### src/rtl/signed_acc_pkg.sv
// Shared widths, saturation limits and FSM state type for the signed accumulator stages.
package signed_acc_pkg;

   localparam int unsigned DATA_W = 8;
   localparam logic signed [DATA_W-1:0] SMAX = 8'sh7F;
   localparam logic signed [DATA_W-1:0] SMIN = 8'sh80;
   localparam int unsigned CNT_W = 4;
   localparam logic [CNT_W-1:0] CNT_MAX = '1;

   typedef enum logic {
      ACC,
      HOLD
   } state_e;

endpackage

### src/rtl/signed_frame_accumulator_if.sv
// Valid/ready sample input and frame-result output bundle of the signed frame accumulator.
interface signed_frame_accumulator_if
   import signed_acc_pkg::*;
();

   logic                     in_valid;
   logic                     in_ready;
   logic signed [DATA_W-1:0] in_data;
   logic                     out_valid;
   logic                     out_ready;
   logic signed [DATA_W-1:0] out_sum;
   logic                     out_ovf;
   logic [CNT_W-1:0]         out_ovf_cnt;

   // Environment side: feeds samples and consumes results.
   modport master (
      output in_valid, in_data, out_ready,
      input  in_ready, out_valid, out_sum, out_ovf, out_ovf_cnt
   );

   modport slave (
      input  in_valid, in_data, out_ready,
      output in_ready, out_valid, out_sum, out_ovf, out_ovf_cnt
   );

endinterface

### src/rtl/sat_add8.sv
// Combinational 8-bit signed adder that clamps to the representable range on overflow.
module sat_add8
   import signed_acc_pkg::*;
(
   input  logic signed [DATA_W-1:0] a,
   input  logic signed [DATA_W-1:0] b,
   output logic signed [DATA_W-1:0] sum,
   output logic                     ovf
);

   logic [DATA_W:0] wide;

   assign wide = {a[DATA_W-1], a} + {b[DATA_W-1], b};
   // Sign-extended 9-bit sum disagrees in its top two bits exactly when the 8-bit result wrapped.
   assign ovf  = wide[DATA_W] ^ wide[DATA_W-1];
   assign sum  = ovf ? (wide[DATA_W] ? SMIN : SMAX) : wide[DATA_W-1:0];

endmodule

### src/rtl/signed_frame_accumulator.sv
// Sums frames of FRAME_LEN signed samples with saturation and presents total plus overflow stats.
module signed_frame_accumulator
   import signed_acc_pkg::*;
#(
   parameter int unsigned FRAME_LEN = 4
) (
   input logic                        clk,
   input logic                        rst_n,
   input logic                        clear,
   signed_frame_accumulator_if.slave  bus
);

   localparam int unsigned IDX_W = 8;

   state_e                   state_q, state_d;
   logic signed [DATA_W-1:0] acc_q, acc_d;
   logic                     ovf_q, ovf_d;
   logic [CNT_W-1:0]         ovf_cnt_q, ovf_cnt_d;
   logic [IDX_W-1:0]         idx_q, idx_d;
   logic signed [DATA_W-1:0] out_sum_q, out_sum_d;
   logic                     out_ovf_q, out_ovf_d;
   logic [CNT_W-1:0]         out_cnt_q, out_cnt_d;

   logic signed [DATA_W-1:0] step_sum;
   logic                     step_ovf;
   logic [CNT_W-1:0]         step_cnt;
   logic                     last_sample;

   sat_add8 u_sat_add8 (
      .a   (acc_q),
      .b   (bus.in_data),
      .sum (step_sum),
      .ovf (step_ovf)
   );

   assign step_cnt    = (step_ovf && (ovf_cnt_q != CNT_MAX)) ? ovf_cnt_q + CNT_W'(1) : ovf_cnt_q;
   assign last_sample = (idx_q == IDX_W'(FRAME_LEN - 1));

   always_comb begin
      state_d   = state_q;
      acc_d     = acc_q;
      ovf_d     = ovf_q;
      ovf_cnt_d = ovf_cnt_q;
      idx_d     = idx_q;
      out_sum_d = out_sum_q;
      out_ovf_d = out_ovf_q;
      out_cnt_d = out_cnt_q;

      unique case (state_q)
         ACC: begin
            if (bus.in_valid) begin
               acc_d     = step_sum;
               ovf_d     = ovf_q | step_ovf;
               ovf_cnt_d = step_cnt;
               idx_d     = idx_q + IDX_W'(1);
               if (last_sample) begin
                  out_sum_d = step_sum;
                  out_ovf_d = ovf_q | step_ovf;
                  out_cnt_d = step_cnt;
                  state_d   = HOLD;
               end
            end
         end
         HOLD: begin
            if (bus.out_ready) begin
               state_d   = ACC;
               acc_d     = '0;
               ovf_d     = 1'b0;
               ovf_cnt_d = '0;
               idx_d     = '0;
            end
         end
         default: state_d = ACC;
      endcase

      // Abort wins over any transfer happening in the same cycle.
      if (clear) begin
         state_d   = ACC;
         acc_d     = '0;
         ovf_d     = 1'b0;
         ovf_cnt_d = '0;
         idx_d     = '0;
         out_sum_d = '0;
         out_ovf_d = 1'b0;
         out_cnt_d = '0;
      end
   end

   always_ff @(posedge clk or negedge rst_n) begin
      if (!rst_n) begin
         state_q   <= ACC;
         acc_q     <= '0;
         ovf_q     <= 1'b0;
         ovf_cnt_q <= '0;
         idx_q     <= '0;
         out_sum_q <= '0;
         out_ovf_q <= 1'b0;
         out_cnt_q <= '0;
      end else begin
         state_q   <= state_d;
         acc_q     <= acc_d;
         ovf_q     <= ovf_d;
         ovf_cnt_q <= ovf_cnt_d;
         idx_q     <= idx_d;
         out_sum_q <= out_sum_d;
         out_ovf_q <= out_ovf_d;
         out_cnt_q <= out_cnt_d;
      end
   end

   assign bus.in_ready    = rst_n && (state_q == ACC);
   assign bus.out_valid   = (state_q == HOLD);
   assign bus.out_sum     = out_sum_q;
   assign bus.out_ovf     = out_ovf_q;
   assign bus.out_ovf_cnt = out_cnt_q;

endmodule

### src/flat_wrapper.sv
// flat-port wrapper written by rule: the top's interface ports become plain ports
module signed_frame_accumulator_flat import signed_acc_pkg::*;
#(
   parameter int unsigned FRAME_LEN = 4
)
  (clk, rst_n, clear, bus_in_valid, bus_in_data, bus_out_ready, bus_in_ready, bus_out_valid, bus_out_sum, bus_out_ovf, bus_out_ovf_cnt);
  signed_frame_accumulator_if bus_i ();
  input logic clk;
  input logic rst_n;
  input logic clear;
  input wire logic [$bits(bus_i.in_valid)-1:0] bus_in_valid;
  input wire logic [$bits(bus_i.in_data)-1:0] bus_in_data;
  input wire logic [$bits(bus_i.out_ready)-1:0] bus_out_ready;
  output wire logic [$bits(bus_i.in_ready)-1:0] bus_in_ready;
  output wire logic [$bits(bus_i.out_valid)-1:0] bus_out_valid;
  output wire logic [$bits(bus_i.out_sum)-1:0] bus_out_sum;
  output wire logic [$bits(bus_i.out_ovf)-1:0] bus_out_ovf;
  output wire logic [$bits(bus_i.out_ovf_cnt)-1:0] bus_out_ovf_cnt;
  assign bus_i.in_valid = bus_in_valid;
  assign bus_i.in_data = bus_in_data;
  assign bus_i.out_ready = bus_out_ready;
  assign bus_in_ready = bus_i.in_ready;
  assign bus_out_valid = bus_i.out_valid;
  assign bus_out_sum = bus_i.out_sum;
  assign bus_out_ovf = bus_i.out_ovf;
  assign bus_out_ovf_cnt = bus_i.out_ovf_cnt;
  signed_frame_accumulator #(.FRAME_LEN(FRAME_LEN)) u_core (.clk(clk), .rst_n(rst_n), .clear(clear), .bus(bus_i));
endmodule
### config.mk
export PLATFORM = ihp-sg13g2
export DESIGN_NAME = signed_frame_accumulator_flat
export DESIGN_NICKNAME = d
export VERILOG_FILES = /design/src/rtl/signed_acc_pkg.sv /design/src/rtl/signed_frame_accumulator_if.sv /design/src/rtl/sat_add8.sv /design/src/rtl/signed_frame_accumulator.sv /design/src/flat_wrapper.sv
export SDC_FILE = /design/constraint.sdc
export NUM_CORES = 1
export LEC_CHECK = 0
export BUFFER_PORTS_ARGS = -buffer_cell sg13g2_buf_1
export CORE_MARGIN = 20
export CORE_UTILIZATION = 25
export CTS_CLUSTER_DIAMETER = 30
export CTS_CLUSTER_SIZE = 6
export DETAILED_ROUTE_END_ITERATION = 6
export SETUP_SLACK_MARGIN = 0.5
export SYNTH_ARGS = -nofsm -noshare
export SYNTH_HDL_FRONTEND = slang
export SYNTH_HIERARCHICAL = 1
export SYNTH_SLANG_ARGS = --single-unit
### constraint.sdc
create_clock -name clk -period 1.65 [get_ports clk]
set_clock_uncertainty 0.05 [all_clocks]
set_input_delay 0.165 -clock clk [delete_from_list [all_inputs] [get_ports clk]]
set_output_delay 0.165 -clock clk [all_outputs]
set_load 0.005 [all_outputs]
; Yosys cells after proc, flatten, opt, wreduce, memory -nomap -nowiden
; Cells that the tools add are included.
[word_totals]
input_bits = 13
ff_bits = 35
elab_cells = 60
[op_classes]
add_sub_neg = 3
n_eq_ne = 5
n_reduce_logical = 6
mux = 35
bitwise_logic = 3
[op_table]
columns = op, n
row1 = 8-bit two-way mux, 11
row2 = 4-bit two-way mux, 8
row3 = 8-bit one-hot mux with 2 select lines, 2
row4 = 1-bit two-way mux, 11
row5 = 8-bit by 8-bit adder with 9-bit output, 1
row6 = 8-bit by 1-bit adder with 8-bit output (second input constant), 1
row7 = 8-bit by 2-bit == test with 1-bit output (second input constant), 1
row8 = 4-bit one-hot mux with 2 select lines, 1
row9 = 3-bit != test (second input constant), 2
row10 = 4-bit by 1-bit adder with 4-bit output (second input constant), 1
row11 = 4-bit != test (second input constant), 1
row12 = 1-bit one-hot mux with 2 select lines, 2
row13 = 2-bit nonzero test, 2
row14 = 3-bit AND reduction, 1
row15 = 1-bit logical AND, 2
row16 = 2-bit != test (second input constant), 1
row17 = 2-bit AND reduction, 1
row18 = 1-bit inverter, 1
row19 = 1-bit bitwise OR, 1
row20 = 1-bit bitwise XOR, 1

; Logic depth before layout (Yosys ltp)
; Gate-level depths: netlist of the first run.
[depth]
word_depth = 8
mapped_depth = 12
ltp_nobuf = 11

; Hierarchy
; Netlist of the first run, hierarchy kept.
[by_module_without_submodules]
columns = module, instances, area_per_inst_um2, cells_per_inst, seq_area_each_um2
row1 = signed_frame_accumulator, 1, 3076.9, 166, 1714.6
row2 = sat_add8, 1, 678.6, 65, 0.0

; Worst setup path after synthesis of the first run
; OpenSTA, ideal clock, no wires.
[synth_path]
path_kind = register to register
from = register u_core.acc_q[0]
to = register u_core.out_cnt_q[2] (netlist: u_core/bus.out_ovf_cnt[2])
path_stages_with_launch = 12
setup_time_ps = 128
path_buffers = 0
setup_slack_ps = -49
synth_period_minus_slack_ps = 1699
arrival_ps = 1522
path_cell_list = dfrbpq_1 > nand3_1 > a221oi_1 > or3_1 > a221oi_1 > nor2_1 > nand2b_2 > nand2_1 > nand3_1 > mux2_1 > nand2_2 > a21oi_2
[synth_via]
elab_chain_cells = 8
[synth_rtl]
columns = element, line
row1 = "start, declared", signed_frame_accumulator.sv:16  ; logic signed [DATA_W-1:0] acc_q, acc_d;
row2 = "start signal, assigned", signed_frame_accumulator.sv:92  ; acc_q <= '0;
row3 = "start signal, assigned", signed_frame_accumulator.sv:101  ; acc_q <= acc_d;
row4 = 8-bit by 8-bit adder with 9-bit output, sat_add8.sv:13  ; assign wide = {a[DATA_W-1], a} + {b[DATA_W-1], b};
row5 = 1-bit bitwise XOR, sat_add8.sv:15  ; assign ovf = wide[DATA_W] ^ wide[DATA_W-1];
row6 = named net u_core.step_ovf, signed_frame_accumulator.sv:25  ; logic step_ovf;
row7 = 1-bit logical AND, signed_frame_accumulator.sv:36  ; assign step_cnt = (step_ovf && (ovf_cnt_q != CNT_MAX)) ? ovf_cnt_q + CNT_W'(1) : ovf_cnt_q;
row8 = 4-bit two-way mux, signed_frame_accumulator.sv:36
row9 = 4-bit two-way mux, signed_frame_accumulator.sv:56  ; if (last_sample) begin
row10 = 4-bit two-way mux, signed_frame_accumulator.sv:51  ; if (bus.in_valid) begin
row11 = 4-bit two-way mux, signed_frame_accumulator.sv:49  ; unique case (state_q)
row12 = 4-bit two-way mux, signed_frame_accumulator.sv:77  ; if (clear) begin
row13 = "end signal, assigned", signed_frame_accumulator.sv:107  ; out_cnt_q <= out_cnt_d;
row14 = "end, declared", signed_frame_accumulator.sv:22  ; logic [CNT_W-1:0] out_cnt_q, out_cnt_d;
; The timed path passes the listed nets, and every way through them passes these cells. The select of a mux whose other input is x is not followed.
; A chain may end at the register's enable or synchronous reset.

; Worst setup path after layout of the first run
[layout_path]
from = register u_core.acc_q[0]
to = register u_core.out_sum_q[2] (netlist: u_core/bus.out_sum[2])
[layout_via]
elab_chain_cells = 7
[layout_rtl]
columns = element, line
row1 = 8-bit by 8-bit adder with 9-bit output (*), sat_add8.sv:13
row2 = 8-bit two-way mux or 1-bit bitwise XOR (tied branches), "sat_add8.sv:16, sat_add8.sv:15"
row3 = 8-bit two-way mux (*), sat_add8.sv:16  ; assign sum = ovf ? (wide[DATA_W] ? SMIN : SMAX) : wide[DATA_W-1:0];
row4 = named net u_core.step_sum[2], signed_frame_accumulator.sv:24  ; logic signed [DATA_W-1:0] step_sum;
row5 = 8-bit two-way mux (*), signed_frame_accumulator.sv:56
row6 = 8-bit two-way mux (*), signed_frame_accumulator.sv:51
row7 = 8-bit two-way mux (*), signed_frame_accumulator.sv:49
row8 = 8-bit two-way mux (*), signed_frame_accumulator.sv:77
row9 = "end signal, assigned", signed_frame_accumulator.sv:105  ; out_sum_q <= out_sum_d;
row10 = "end, declared", signed_frame_accumulator.sv:20  ; logic signed [DATA_W-1:0] out_sum_q, out_sum_d;
; The timed path passes the listed nets; every way through them passes the cells marked *. The select of a mux whose other input is x is not followed.

==> key figures, run 1 <==
Clock network
  – Skew-Pair Late Insertion Delay: 0.22 ns
  – CTS max path bufs: 2
  – TritonCTS clock tree: built
  – Root Driver: buf_4
  – Clk pin slew, worst setup/hold paths: 0.04 ns
  – # clock sinks: 35
  – CTS Buf Count: 9
  – CTS H-tree lvls: 3
  – Hold_buf cts: 0

Floorplan
  – Tap cell count: 0
  – Initial core utilization: 0.262
  – Die height: 163 um
  – Num ports: 28
  – Die X: 163 um
  – Total die area: 26,400 sq um
  – Row cnt: 31
  – CORE AREA: 14,300 sq um

Critical path
  – FF-to-FF Start: u_core/acc_q[0]$_DFFE_PN0P_
  – Crit path max-delay family: buffers and inverters
  – Worst Path Max Fanout: 3
  – Setup slack, reg-to-reg: -0.07 ns
  – FF-to-FF End: u_core/bus.out_sum[2]$_DFFE_PN0P_
  – Crit-path slowest cell: dfrbpq_2
  – CP Capture Type: flip-flop
  – Crit-path most repeated cell: buf_1
  – Type of origin of the critical path: flip-flop
  – Critical Path RT: 1.70 ns
  – Worst setup path startpoint: u_core/acc_q[0]$_DFFE_PN0P_
  – CP arrival: 1.77 ns
  – WS Path Type: flip-flop to flip-flop
  – Worst reg2reg path depth: 17
  – CP max stage delay: 0.21 ns
  – Crit-path cells: nand3_1, buf_1, buf_1, buf_1, buf_1, buf_1, buf_2, buf_1, buf_1, buf_1, buf_1, buf_2, a21oi_2, xnor2_1, o21ai_1, nand2_2, a21oi_2
  – Buf+Inv Stages, Crit Path: 11

Layout
  – Final Cell Area: 4410 sq um
  – Nets: 320
  – Syn-to-layout area delta: 17.4%
  – Filler cell count: 982
  – Diode count: 0
  – Fraction of layout cells with a size suffix above 1: 0.176
  – Area of the multi-input gates: 1860 sq um
  – Final cell count without fillers: 312
  – FF+latch area: 1720 sq um

Detailed routing
  – Initial drt markers: 140
  – Wire per inst: 24.4 um
  – Metal3 wire length: 3.17 mm
  – TritonRoute pass-1 iters: 4
  – Via density: 6.05
  – Antenna Nets Post-Route: 0
  – Final wirelength: 7.60 mm
  – Routed wl Metal4: 128 um
  – Metal2 WL: 4.30 mm
  – Vias: 1,888
  – Post-route DRC violation count: 0

Yosys
  – Netlist cell types: 34
  – Yosys warnings: 5
  – Mapped Cells: 231
  – Synth top area cells: dfrbpq_1, a21oi_2, xnor2_1
  – Seq/Total Area, Yosys: 0.457
  – Yosys reg bits: 35
  – Net Count, Synth: 244
  – Ys flop type: dfrbpq_1
  – Top cell type's share of synthesized area: 0.457
  – Largest area contributor in the netlist: dfrbpq_1
  – Synth Cell Area: 3760 sq um
  – Syn avg cell area: 16.3 sq um

Placed design
  – GPL Wtd Cong: 0.463
  – Placed Area: 4040 sq um
  – Hpwl dp: 5.49 mm
  – Dpl cells: 277
  – I/O Buffers: 27

Pwr
  – Peak supply drop: 7.25 mV
  – Reg power frac: 0.632
  – Clock power share: 0.224
  – Logic pwr share: 0.144
  – Leak Pwr: 633 nW
  – Switching share of total power: 0.208
  – Pwr Density: 442 nW/um^2
  – Int Power: 1.54 mW
  – Sw Pwr: 0.406 mW

Global routing
  – Metal3 Usage GRT: 0.0594
  – Metal2 Track Usage GR: 0.108
  – First-pass GRT wire length: 12.2 mm
  – Vias in the first global route: 1,959
  – Overall Global Routing Usage: 0.0406
  – Grt Metal4 use: 0.00104
  – Gr ovfl total: 0
  – Pin count of the biggest net entering global routing: 9
  – GR peak layer: Metal2
  – Initial antenna violation count: 0

Timing
  – Sum of negative setup slack: -0.506 ns
  – Fin. Hold Viols: 0
  – RSZ-0062 raised after global routing: yes
  – Period utilization: 1.04
  – Post-route setup slack: -0.0707 ns
  – Final slew viol count: 0
  – Setup violators final: 10
  – Min cycle time layout: 1.72 ns
  – Slew @ Worst Pin: 0.242 ns
  – Max frequency: 581 MHz
  – Relative slew slack: 0.903
  – Max-fanout violation count: 0

Worst hold path
  – Hold crit path type: input port to flip-flop
  – Hold path endpoint: u_core/bus.out_sum[7]$_DFFE_PN0P_
  – Min-delay src: clear
  – Worst hold stages: 2

Outcome
  – Status: finished, violations left
  – Violated checks: negative setup slack

Run
  – Max cap viols: 0
-- what timing repair did --
action                                  CTS  global route
pin swaps                                14             5
setup buffers                            17             2
gates resized for setup                   5             6
endpoints found under the setup margin   27            26
-- layout make-up --
class	count	area share
sequential	35	0.389
multi-input combinational	172	0.422
clock buffer	11	0.0329
inverter	15	0.0198
clock inverter	5	0.00617
timing repair buffer	74	0.130
-- cell families after synthesis --
group,count (synthesis),share of synthesized area
simple gates,98,0.246
buf+inv,24,0.0580
mux,4,0.0193
xor+xnor,15,0.0580
compound gates,55,0.162
flops,35,0.457
-- flip-flops by register name (all words and copies together) (netlist names) --
| signal | count |
|---|---|
| u_core/bus.out_valid | 1 |
| u_core/idx_q | 8 |
| u_core/bus.out_ovf | 1 |
| u_core/bus.out_ovf_cnt | 4 |
| u_core/ovf_q | 1 |
| u_core/ovf_cnt_q | 4 |
| u_core/bus.out_sum | 8 |
| u_core/acc_q | 8 |
-- worst max-delay path by stage --
| stage | to | slack [ns] | cells past startpoint |
|---|---|---|---|
| 2_1_floorplan | u_core/bus.out_ovf_cnt[2]$_DFFE_PN0P_ | 0.04 | 11 |
| 3_3_place_gp | u_core/bus.out_sum[6]$_DFFE_PN0P_ | -0.0006 | 11 |
| 3_5_place_dp | u_core/bus.out_ovf_cnt[2]$_DFFE_PN0P_ | -0.03 | 12 |
| 4_1_cts | u_core/bus.out_ovf_cnt[2]$_DFFE_PN0P_ | 0.06 | 11 |
| 5_1_grt | u_core/ovf_cnt_q[2]$_DFFE_PN0P_ | -0.16 | 13 |
| 6_report | u_core/bus.out_sum[2]$_DFFE_PN0P_ | -0.07 | 17 |
-- power by group through the flow --
stage	sequential [mW]	combinational [mW]	clock [mW]
2_1_floorplan	1.24	0.185	0
3_3_place_gp	1.24	0.254	0
3_5_place_dp	1.24	0.256	0
4_1_cts	1.23	0.271	0.452
5_1_grt	1.23	0.313	0.490
6_report	1.23	0.280	0.436
-- placed cells by master, fill, tap and decap left out, types with 7 or more instances in the layout --
| master | n |
|---|---|
| dfrbpq_1 | 34 |
| buf_2 | 8 |
| buf_1 | 65 |
| nand3_1 | 10 |
| xnor2_1 | 11 |
| a21oi_2 | 15 |
| nor2_1 | 19 |
| inv_1 | 19 |
| a22oi_1 | 9 |
| a21oi_1 | 9 |
| buf_4 | 12 |
| o21ai_1 | 15 |
| nand2_2 | 11 |
| nand2_1 | 15 |
| nand2b_1 | 7 |
-- per-layer routing --
| metal | vias up | share of wire |
|---|---|---|
| Metal1 | 989 | - |
| Metal2 | 872 | 0.57 |
| Metal3 | 27 | 0.42 |
| Metal4 | 0 | 0.017 |
| Metal5 | - | 0 |
-- cell usage after synthesis, types with 2 or more instances --
master    count
a22oi_1       9
or3_1         3
or2_1         4
buf_8         2
dfrbpq_1     35
nor2_1       20
nand3b_1      5
nand3_1      10
nand2b_1      7
a21oi_1      13
a21oi_2      11
xor2_1        4
a21o_1        3
and3_1        2
and4_1        2
nand2_2      10
nor2b_1       2
a221oi_1      4
inv_1        15
buf_4         5
mux2_1        4
nand2_1      16
nor3_1        3
nand4_1       3
xnor2_1      11
nor4_1        2
and2_1        5
o21ai_1      15
-- worst register-to-register path, delay by kind of cell, from the launching register on --
family,cells,stage delay [ns]
and+or+nand+nor,2,0.19
xor gates and xnor gates,1,0.09
AOI/OAI and AO/OA,3,0.30
buffers and inverters,11,0.75
DFF,1,0.21
-- through the flow --
step / hold slack (ns) / util / worst slack (ns) / power [mW]
after global routing: 0.125 / 0.307 / -0.158 / 2.04
final: 0.130 / 0.307 / -0.0707 / 1.95
after global placement: 0.228 / 0.282 / -0.000631 / 1.50
after CTS: 0.123 / 0.305 / 0.0642 / 1.95
after floorplan: 0.212 / - / 0.0355 / 1.42
after detailed placement: 0.227 / 0.282 / -0.0300 / 1.50
(Power assumes the default switching activity.)
==> run 2, diff against run 1 <==
--- a/config.mk
+++ b/config.mk
@@ -5,6 +5,7 @@
 export SDC_FILE = /design/constraint.sdc
 export NUM_CORES = 1
 export LEC_CHECK = 0
+export ABC_AREA = 1
 export BUFFER_PORTS_ARGS = -buffer_cell sg13g2_buf_1
 export CORE_MARGIN = 20
 export CORE_UTILIZATION = 25
==> run 2 against run 1 <==
Effect of this change:
- the run still ends with negative setup slack unresolved
- total power rose by 12%
- non-clock buffer count rose by 12
- global-route usage barely moved
- first-iteration DRC count fell by 21%
- flip-flop and latch count did not move
- cell area fell by 0.33%
==> key figures, run 2 <==
Outcome
  – Status: finished, violations left (unchanged)
  – Violated checks: negative setup slack (unchanged)

Run
  – Max cap viols: 0 (unchanged)

Layout
  – Most common cell after layout, fill and taps aside: buf_1 (unchanged)
  – Filler cell count: 916 (was 982)
  – Most frequent cells in the layout: buf_1, nand2_1, dfrbpq_1, nand2_2, inv_1 (was buf_1, dfrbpq_1, inv_1, nor2_1)
  – Fraction of layout cells with a size suffix above 1: 0.228 (was 0.176)
  – Syn-to-layout area delta: 25.4% (was 17.4%)
  – Diode count: 0 (unchanged)
  – Final Cell Area: 4390 sq um (was 4410 sq um)
  – FF+latch area: 1720 sq um (about the same)
  – Area of the multi-input gates: 1670 sq um (was 1860 sq um)
  – Nets: 346 (was 320)

Timing
  – Period utilization: 1.01 (was 1.04)
  – Relative slew slack: 0.847 (was 0.903)
  – Max-fanout violation count: 0 (unchanged)
  – Setup violators final: 1 (was 10)
  – RSZ-0062 raised after global routing: yes (unchanged)
  – Final slew viol count: 0 (unchanged)
  – Fin. Hold Viols: 0 (unchanged)
  – Sum of negative setup slack: -0.0149 ns (was -0.506 ns)
  – Min cycle time layout: 1.66 ns (was 1.72 ns)
  – Max frequency: 601 MHz (was 581 MHz)
  – Post-route setup slack: -0.0149 ns (was -0.0707 ns)
  – Slew @ Worst Pin: 0.384 ns (was 0.242 ns)

Detailed routing
  – Via density: 5.53 (was 6.05)
  – Post-route DRC violation count: 0 (unchanged)
  – Antenna Nets Post-Route: 0 (unchanged)
  – Final wirelength: 7.37 mm (was 7.60 mm)
  – Vias: 1,868 (was 1,888)
  – Wire per inst: 21.8 um (was 24.4 um)
  – TritonRoute pass-1 iters: 4 (unchanged)
  – Initial drt markers: 110 (was 140)

Critical path
  – CP arrival: 1.73 ns (was 1.77 ns)
  – Worst Path Max Fanout: 3 (unchanged)
  – Type of origin of the critical path: flip-flop (unchanged)
  – Critical Path RT: 1.71 ns (was 1.70 ns)
  – CP Capture Type: flip-flop (unchanged)
  – WS Path Type: flip-flop to flip-flop (unchanged)
  – Worst reg2reg path depth: 19 (was 17)

Yosys
  – Commonest cells in the netlist: nand2_1, dfrbpq_1, inv_1 (was dfrbpq_1, nor2_1, nand2_1)
  – Net Count, Synth: 257 (was 244)
  – Synth Cell Area: 3500 sq um (was 3760 sq um)
  – Yosys warnings: 5 (unchanged)
  – Ys flop type: dfrbpq_1 (unchanged)
  – Largest area contributor in the netlist: dfrbpq_1 (unchanged)
  – Netlist cell types: 24 (was 34)
  – Mapped Cells: 244 (was 231)
  – Synth top area cells: dfrbpq_1, nand2_1, nand3_1 (was dfrbpq_1, a21oi_2, xnor2_1)
  – Yosys reg bits: 35 (unchanged)
  – Seq/Total Area, Yosys: 0.489 (was 0.457)
  – Syn avg cell area: 14.4 sq um (was 16.3 sq um)
  – Cell with the most instances after synthesis: nand2_1 (was dfrbpq_1)
  – Top cell type's share of synthesized area: 0.489 (was 0.457)

Placed design
  – GPL Wtd Cong: 0.470 (was 0.463)
  – I/O Buffers: 27 (unchanged)
  – Placed Area: 3800 sq um (was 4040 sq um)
  – Hpwl dp: 4.99 mm (was 5.49 mm)

Global routing
  – Initial antenna violation count: 0 (unchanged)
  – Vias in the first global route: 1,838 (was 1,959)
  – Gr ovfl total: 0 (unchanged)
  – Pin count of the biggest net entering global routing: 9 (unchanged)
  – Overall Global Routing Usage: 0.0406 (about the same)
  – First-pass GRT wire length: 11.3 mm (was 12.2 mm)

Floorplan
  – Total die area: 25,100 sq um (was 26,400 sq um)
  – Die height: 158 um (was 163 um)
  – Num ports: 28 (unchanged)
  – Tap cell count: 0 (unchanged)
  – Row cnt: 30 (was 31)
  – Initial core utilization: 0.262 (about the same)
  – Die X: 158 um (was 163 um)
  – CORE AREA: 13,400 sq um (was 14,300 sq um)

Clock network
  – TritonCTS clock tree: built (unchanged)
  – CTS H-tree lvls: 3 (unchanged)
  – CTS max path bufs: 2 (unchanged)
  – Root Driver: buf_4 (unchanged)
  – # clock sinks: 35 (unchanged)
  – Clk pin slew, worst setup/hold paths: 0.04 ns (about the same)
  – Hold_buf cts: 0 (unchanged)
  – Skew-Pair Late Insertion Delay: 0.23 ns (was 0.22 ns)
  – CTS Buf Count: 9 (unchanged)

Worst hold path
  – Hold crit path type: input port to flip-flop (unchanged)
  – Worst hold stages: 2 (unchanged)

Pwr
  – Leak Pwr: 575 nW (was 633 nW)
  – Pwr Density: 496 nW/um^2 (was 442 nW/um^2)
  – Total Power: 2.18 mW (was 1.95 mW)
  – Peak supply drop: 5.39 mV (was 7.25 mV)
run 2: changes by cell type after synthesis, sizes merged, moves of 5 or more:
cell,before,now
inv,15,25
a21oi,24,5
nor2b,2,7
a22oi,9,1
and2,5,0
nand2,26,85
xnor2,11,1
nor2,21,13
xor2,4,11
nand3,10,20
run 2: final timing paths:
path	to	start	slack, ns
min in group asynchronous	u_core/idx_q[7]$_DFFE_PN0P_	rst_n	0.16
hold / removal	u_core/bus.out_valid$_DFF_PN0_	clear	0.09
setup reg to reg	u_core/ovf_cnt_q[0]$_DFFE_PN0P_	u_core/acc_q[2]$_DFFE_PN0P_	-0.01
setup / recovery	u_core/ovf_cnt_q[0]$_DFFE_PN0P_	u_core/acc_q[2]$_DFFE_PN0P_	-0.01
max in group asynchronous	u_core/acc_q[2]$_DFFE_PN0P_	rst_n	0.93
hold reg to reg	u_core/bus.out_ovf_cnt[1]$_DFFE_PN0P_	u_core/bus.out_ovf_cnt[1]$_DFFE_PN0P_	0.25
run 2: through the flow:
stage          hold WS [ns]  instances  setup WS (ns)   util
6_report             0.0851        338        -0.0149  0.328
4_1_cts              0.0806        330         0.0879  0.317
5_1_grt              0.0787        338         -0.140  0.328
2_1_floorplan         0.197        244         0.0902      -
3_3_place_gp          0.232        281         0.0436  0.284
3_5_place_dp          0.235        281       -0.00576  0.284
run 2: cell families (layout without fill, tap and decap cells):
family | Yosys count | in the layout | share of synthesized area
compound gates | 23 | 23 | 0.0611
xor+xnor | 12 | 12 | 0.0497
buf+inv | 33 | 127 | 0.0632
simple gates | 141 | 141 | 0.337
flops | 35 | 35 | 0.489
run 2: area by class of cell:
| class | instances | share of cell area |
|---|---|---|
| multi-input combinational | 176 | 0.380 |
| inverter | 25 | 0.0351 |
| clock inverter | 5 | 0.00619 |
| timing repair buffer | 86 | 0.154 |
| clock buffer | 11 | 0.0330 |
| sequential | 35 | 0.391 |
run 2: layer usage:
layer,GRT usage,part of all wire,vias up,wire length [um]
Metal5,0,0,-,0
Metal4,0.00222,0.047,0,345
Metal3,0.0585,0.40,46,2980
Metal2,0.108,0.55,841,4040
Metal1,-,-,981,-
run 2: critical path, stage by stage (launching register included):
cell and delay (ns):
dfrbpq_1 0.22, xor2_1 0.14, nand2_1 0.08, nand2_2 0.05
nand2_2 0.05, nand2_2 0.04, nand2_2 0.05, nand2_2 0.04
nand2_2 0.05, nand2_2 0.05, nand2_2 0.07, nand2_2 0.05
nand2_2 0.05, nand2_2 0.05, buf_1 0.07, buf_2 0.09
o21ai_1 0.09, a21oi_2 0.09, nor2b_2 0.12, a21o_1 0.07
run 2: what timing repair did:
action                                  4_1_cts  5_1_grt
endpoints found under the hold margin         0        0
pin swaps                                     5       10
gates resized for setup                       8       33
setup buffers                                33        8
cloned                                        0        0
endpoints found under the setup margin       28       31
run 2: power breakdown:
part           total, mW  switching [mW]  internal, mW
Sequential          1.30          0.0381          1.26
Combinational      0.439           0.250         0.189
Clock              0.442           0.219         0.223
Total               2.18           0.507          1.67
==> run 3, diff against run 2 <==
==> constraint.sdc (replaced) <==
create_clock -name clk -period 1.9 [get_ports clk]
set_clock_uncertainty 0.05 [all_clocks]
set_input_delay 0.19 -clock clk [delete_from_list [all_inputs] [get_ports clk]]
set_output_delay 0.19 -clock clk [all_outputs]
set_load 0.005 [all_outputs]
==> run 3 against run 2 <==
Effect of this change:
- flip-flop and latch count stayed put
- critical path type unchanged
- the run now ends clean
- total power down 16%
- first-iteration DRC count grew 7.3%
- via count fell by 4.2%
- non-clock buffer count is 20 lower
- sequential power down 13%
- highest routed layer unchanged
- combinational power fell by 25%
- register-to-register slack improved by 0.22 ns
==> key figures, run 3 (synthesis results as in run 2) <==
Global routing
  – Gr ovfl total: 0 (unchanged)
  – Vias in the first global route: 1,756 (was 1,838)
  – Pin count of the biggest net entering global routing: 9 (unchanged)
  – First-pass GRT wire length: 10.4 mm (was 11.3 mm)
  – Initial antenna violation count: 0 (unchanged)
  – Overall Global Routing Usage: 0.0380 (was 0.0406)

Layout
  – Fraction of layout cells with a size suffix above 1: 0.138 (was 0.228)
  – Most common cell after layout, fill and taps aside: nand2_1 (was buf_1)
  – Final Cell Area: 4150 sq um (was 4390 sq um)
  – Syn-to-layout area delta: 18.4% (was 25.4%)
  – FF+latch area: 1720 sq um (about the same)
  – Most frequent cells in the layout: nand2_1, buf_1, dfrbpq_1, inv_1, nand3_1 (was buf_1, nand2_1, dfrbpq_1, nand2_2, inv_1)
  – Filler cell count: 915 (was 916)
  – Nets: 326 (was 346)
  – Area of the multi-input gates: 1610 sq um (was 1670 sq um)
  – Diode count: 0 (unchanged)

Placed design
  – I/O Buffers: 27 (unchanged)
  – Hpwl dp: 4.91 mm (was 4.99 mm)
  – Setup WS pre-CTS: 0.197 ns (was -0.00576 ns)
  – GPL Wtd Cong: 0.476 (was 0.470)
  – Placed Area: 3750 sq um (was 3800 sq um)

Timing
  – Slew @ Worst Pin: 0.342 ns (was 0.384 ns)
  – Final slew viol count: 0 (unchanged)
  – Post-route setup slack: 0.207 ns (was -0.0149 ns)
  – Min cycle time layout: 1.69 ns (was 1.66 ns)
  – Max-fanout violation count: 0 (unchanged)
  – Sum of negative setup slack: 0 ns (was -0.0149 ns)
  – Fin. Hold Viols: 0 (unchanged)
  – Relative slew slack: 0.864 (was 0.847)
  – Period utilization: 0.891 (was 1.01)
  – Final hold slack: 0.138 ns (was 0.0851 ns)
  – RSZ-0062 raised after global routing: yes (unchanged)
  – Max frequency: 591 MHz (was 601 MHz)
  – Setup violators final: 0 (was 1)

Floorplan
  – Row cnt: 30 (unchanged)
  – Die height: 158 um (unchanged)
  – Die X: 158 um (unchanged)
  – Total die area: 25,100 sq um (unchanged)
  – Num ports: 28 (unchanged)
  – CORE AREA: 13,400 sq um (unchanged)
  – Tap cell count: 0 (unchanged)
  – Initial core utilization: 0.262 (unchanged)

Critical path
  – Worst reg2reg path depth: 21 (was 19)
  – FF-to-FF End: u_core/bus.out_ovf_cnt[2]$_DFFE_PN0P_ (was u_core/ovf_cnt_q[0]$_DFFE_PN0P_)
  – Crit path to: u_core/bus.out_ovf_cnt[2]$_DFFE_PN0P_ (was u_core/ovf_cnt_q[0]$_DFFE_PN0P_)
  – CP arrival: 1.75 ns (was 1.73 ns)
  – Worst Path Max Fanout: 3 (unchanged)
  – Worst setup path startpoint: u_core/acc_q[0]$_DFFE_PN0P_ (was u_core/acc_q[2]$_DFFE_PN0P_)
  – FF-to-FF Start: u_core/acc_q[0]$_DFFE_PN0P_ (was u_core/acc_q[2]$_DFFE_PN0P_)
  – WS Path Type: flip-flop to flip-flop (unchanged)
  – CP Capture Type: flip-flop (unchanged)
  – Setup slack, reg-to-reg: 0.21 ns (was -0.01 ns)
  – Critical Path RT: 1.96 ns (was 1.71 ns)
  – Type of origin of the critical path: flip-flop (unchanged)

Detailed routing
  – Post-route DRC violation count: 0 (unchanged)
  – Via density: 5.63 (was 5.53)
  – Vias: 1,789 (was 1,868)
  – Initial drt markers: 118 (was 110)
  – Antenna Nets Post-Route: 0 (unchanged)
  – Wire per inst: 21.3 um (was 21.8 um)
  – Final wirelength: 6.76 mm (was 7.37 mm)
  – TritonRoute pass-1 iters: 4 (unchanged)

Pwr
  – Int Power: 1.43 mW (was 1.67 mW)
  – Switching share of total power: 0.221 (was 0.233)
  – Clock power share: 0.206 (was 0.203)
  – Reg power frac: 0.615 (was 0.596)
  – Sw Pwr: 0.406 mW (was 0.507 mW)
  – Peak supply drop: 11.2 mV (was 5.39 mV)
  – Pwr Density: 442 nW/um^2 (was 496 nW/um^2)
  – Leak Pwr: 590 nW (was 575 nW)
  – Logic pwr share: 0.179 (was 0.202)

Clock network
  – TritonCTS clock tree: built (unchanged)
  – Skew-Pair Late Insertion Delay: 0.23 ns (about the same)
  – Clk pin slew, worst setup/hold paths: 0.04 ns (about the same)
  – CTS H-tree lvls: 3 (unchanged)
  – # clock sinks: 35 (unchanged)
  – CTS max path bufs: 2 (unchanged)
  – Root Driver: buf_4 (unchanged)
  – CTS Buf Count: 9 (unchanged)
  – Hold_buf cts: 0 (unchanged)

Worst hold path
  – Worst hold stages: 2 (unchanged)
  – Hold crit path type: input port to flip-flop (unchanged)

Outcome
  – Status: finished clean (was finished, violations left)

Run
  – Max cap viols: 0 (unchanged)
[run 3: worst min path at each step]
| stage | end | from |
|---|---|---|
| 2_1_floorplan | u_core/ovf_q$_DFFE_PN0P_ | u_core/ovf_q$_DFFE_PN0P_ |
| 4_1_cts | u_core/bus.out_valid$_DFF_PN0_ | clear |
| 3_3_place_gp | u_core/ovf_q$_DFFE_PN0P_ | u_core/ovf_q$_DFFE_PN0P_ |
| 3_5_place_dp | u_core/ovf_q$_DFFE_PN0P_ | u_core/ovf_q$_DFFE_PN0P_ |
| 5_1_grt | u_core/bus.out_valid$_DFF_PN0_ | clear |
| 6_report | u_core/bus.out_valid$_DFF_PN0_ | clear |
[run 3: layout make-up]
type | instances | area share
multi-input cells | 176 | 0.389
clock buffers | 11 | 0.0350
inverters | 25 | 0.0345
repair buffers | 66 | 0.121
clock inverters | 5 | 0.00656
flip-flops and latches | 35 | 0.414
[run 3: stage by stage]
stage	util	instances	power, mW
4_1_cts	0.306	314	1.84
3_3_place_gp	0.280	278	1.42
3_5_place_dp	0.280	278	1.43
5_1_grt	0.310	318	1.93
6_report	0.310	318	1.83
2_1_floorplan	-	244	1.35
[run 3: timing repair]
action / 4_1_cts / 5_1_grt
resized for setup: 6 / 8
pin swaps: 6 / 5
setup buffers: 20 / 4
endpoints found under the setup margin: 22 / 26
[run 3: critical path, cell delays in order, from the launching register on]
cell	delay (ns)
dfrbpq_2	0.20
nand2_2	0.05
o21ai_1	0.12
buf_1	0.10
nand2_1	0.06
nand2_2	0.04
nand2_2	0.05
nand2_2	0.04
nand2_2	0.05
nand2_2	0.04
nand2_2	0.05
nand2_2	0.04
nand2_2	0.05
nand2_2	0.04
nand2_2	0.05
nand2_2	0.05
nand2_2	0.06
nor2_2	0.08
o21ai_1	0.06
nand2b_1	0.13
nand2b_1	0.12
nand2_1	0.05
[run 3: power by group through the flow]
stage               combinational, mW  clock (mW)  sequential [mW]
floorplan                       0.219           0             1.13
global placement                0.286           0             1.14
detailed placement              0.288           0             1.14
CTS                             0.319       0.390             1.13
global route                    0.373       0.422             1.13
finish                          0.329       0.377             1.13
[run 3: routing by layer]
metal | track usage | routed length [um] | share of wire | vias to the layer above
Metal5 | 0 | 0 | 0 | -
Metal4 | 0 | 277 | 0.041 | 0
Metal3 | 0.0574 | 2870 | 0.42 | 46
Metal2 | 0.0992 | 3620 | 0.53 | 797
Metal1 | - | - | - | 946
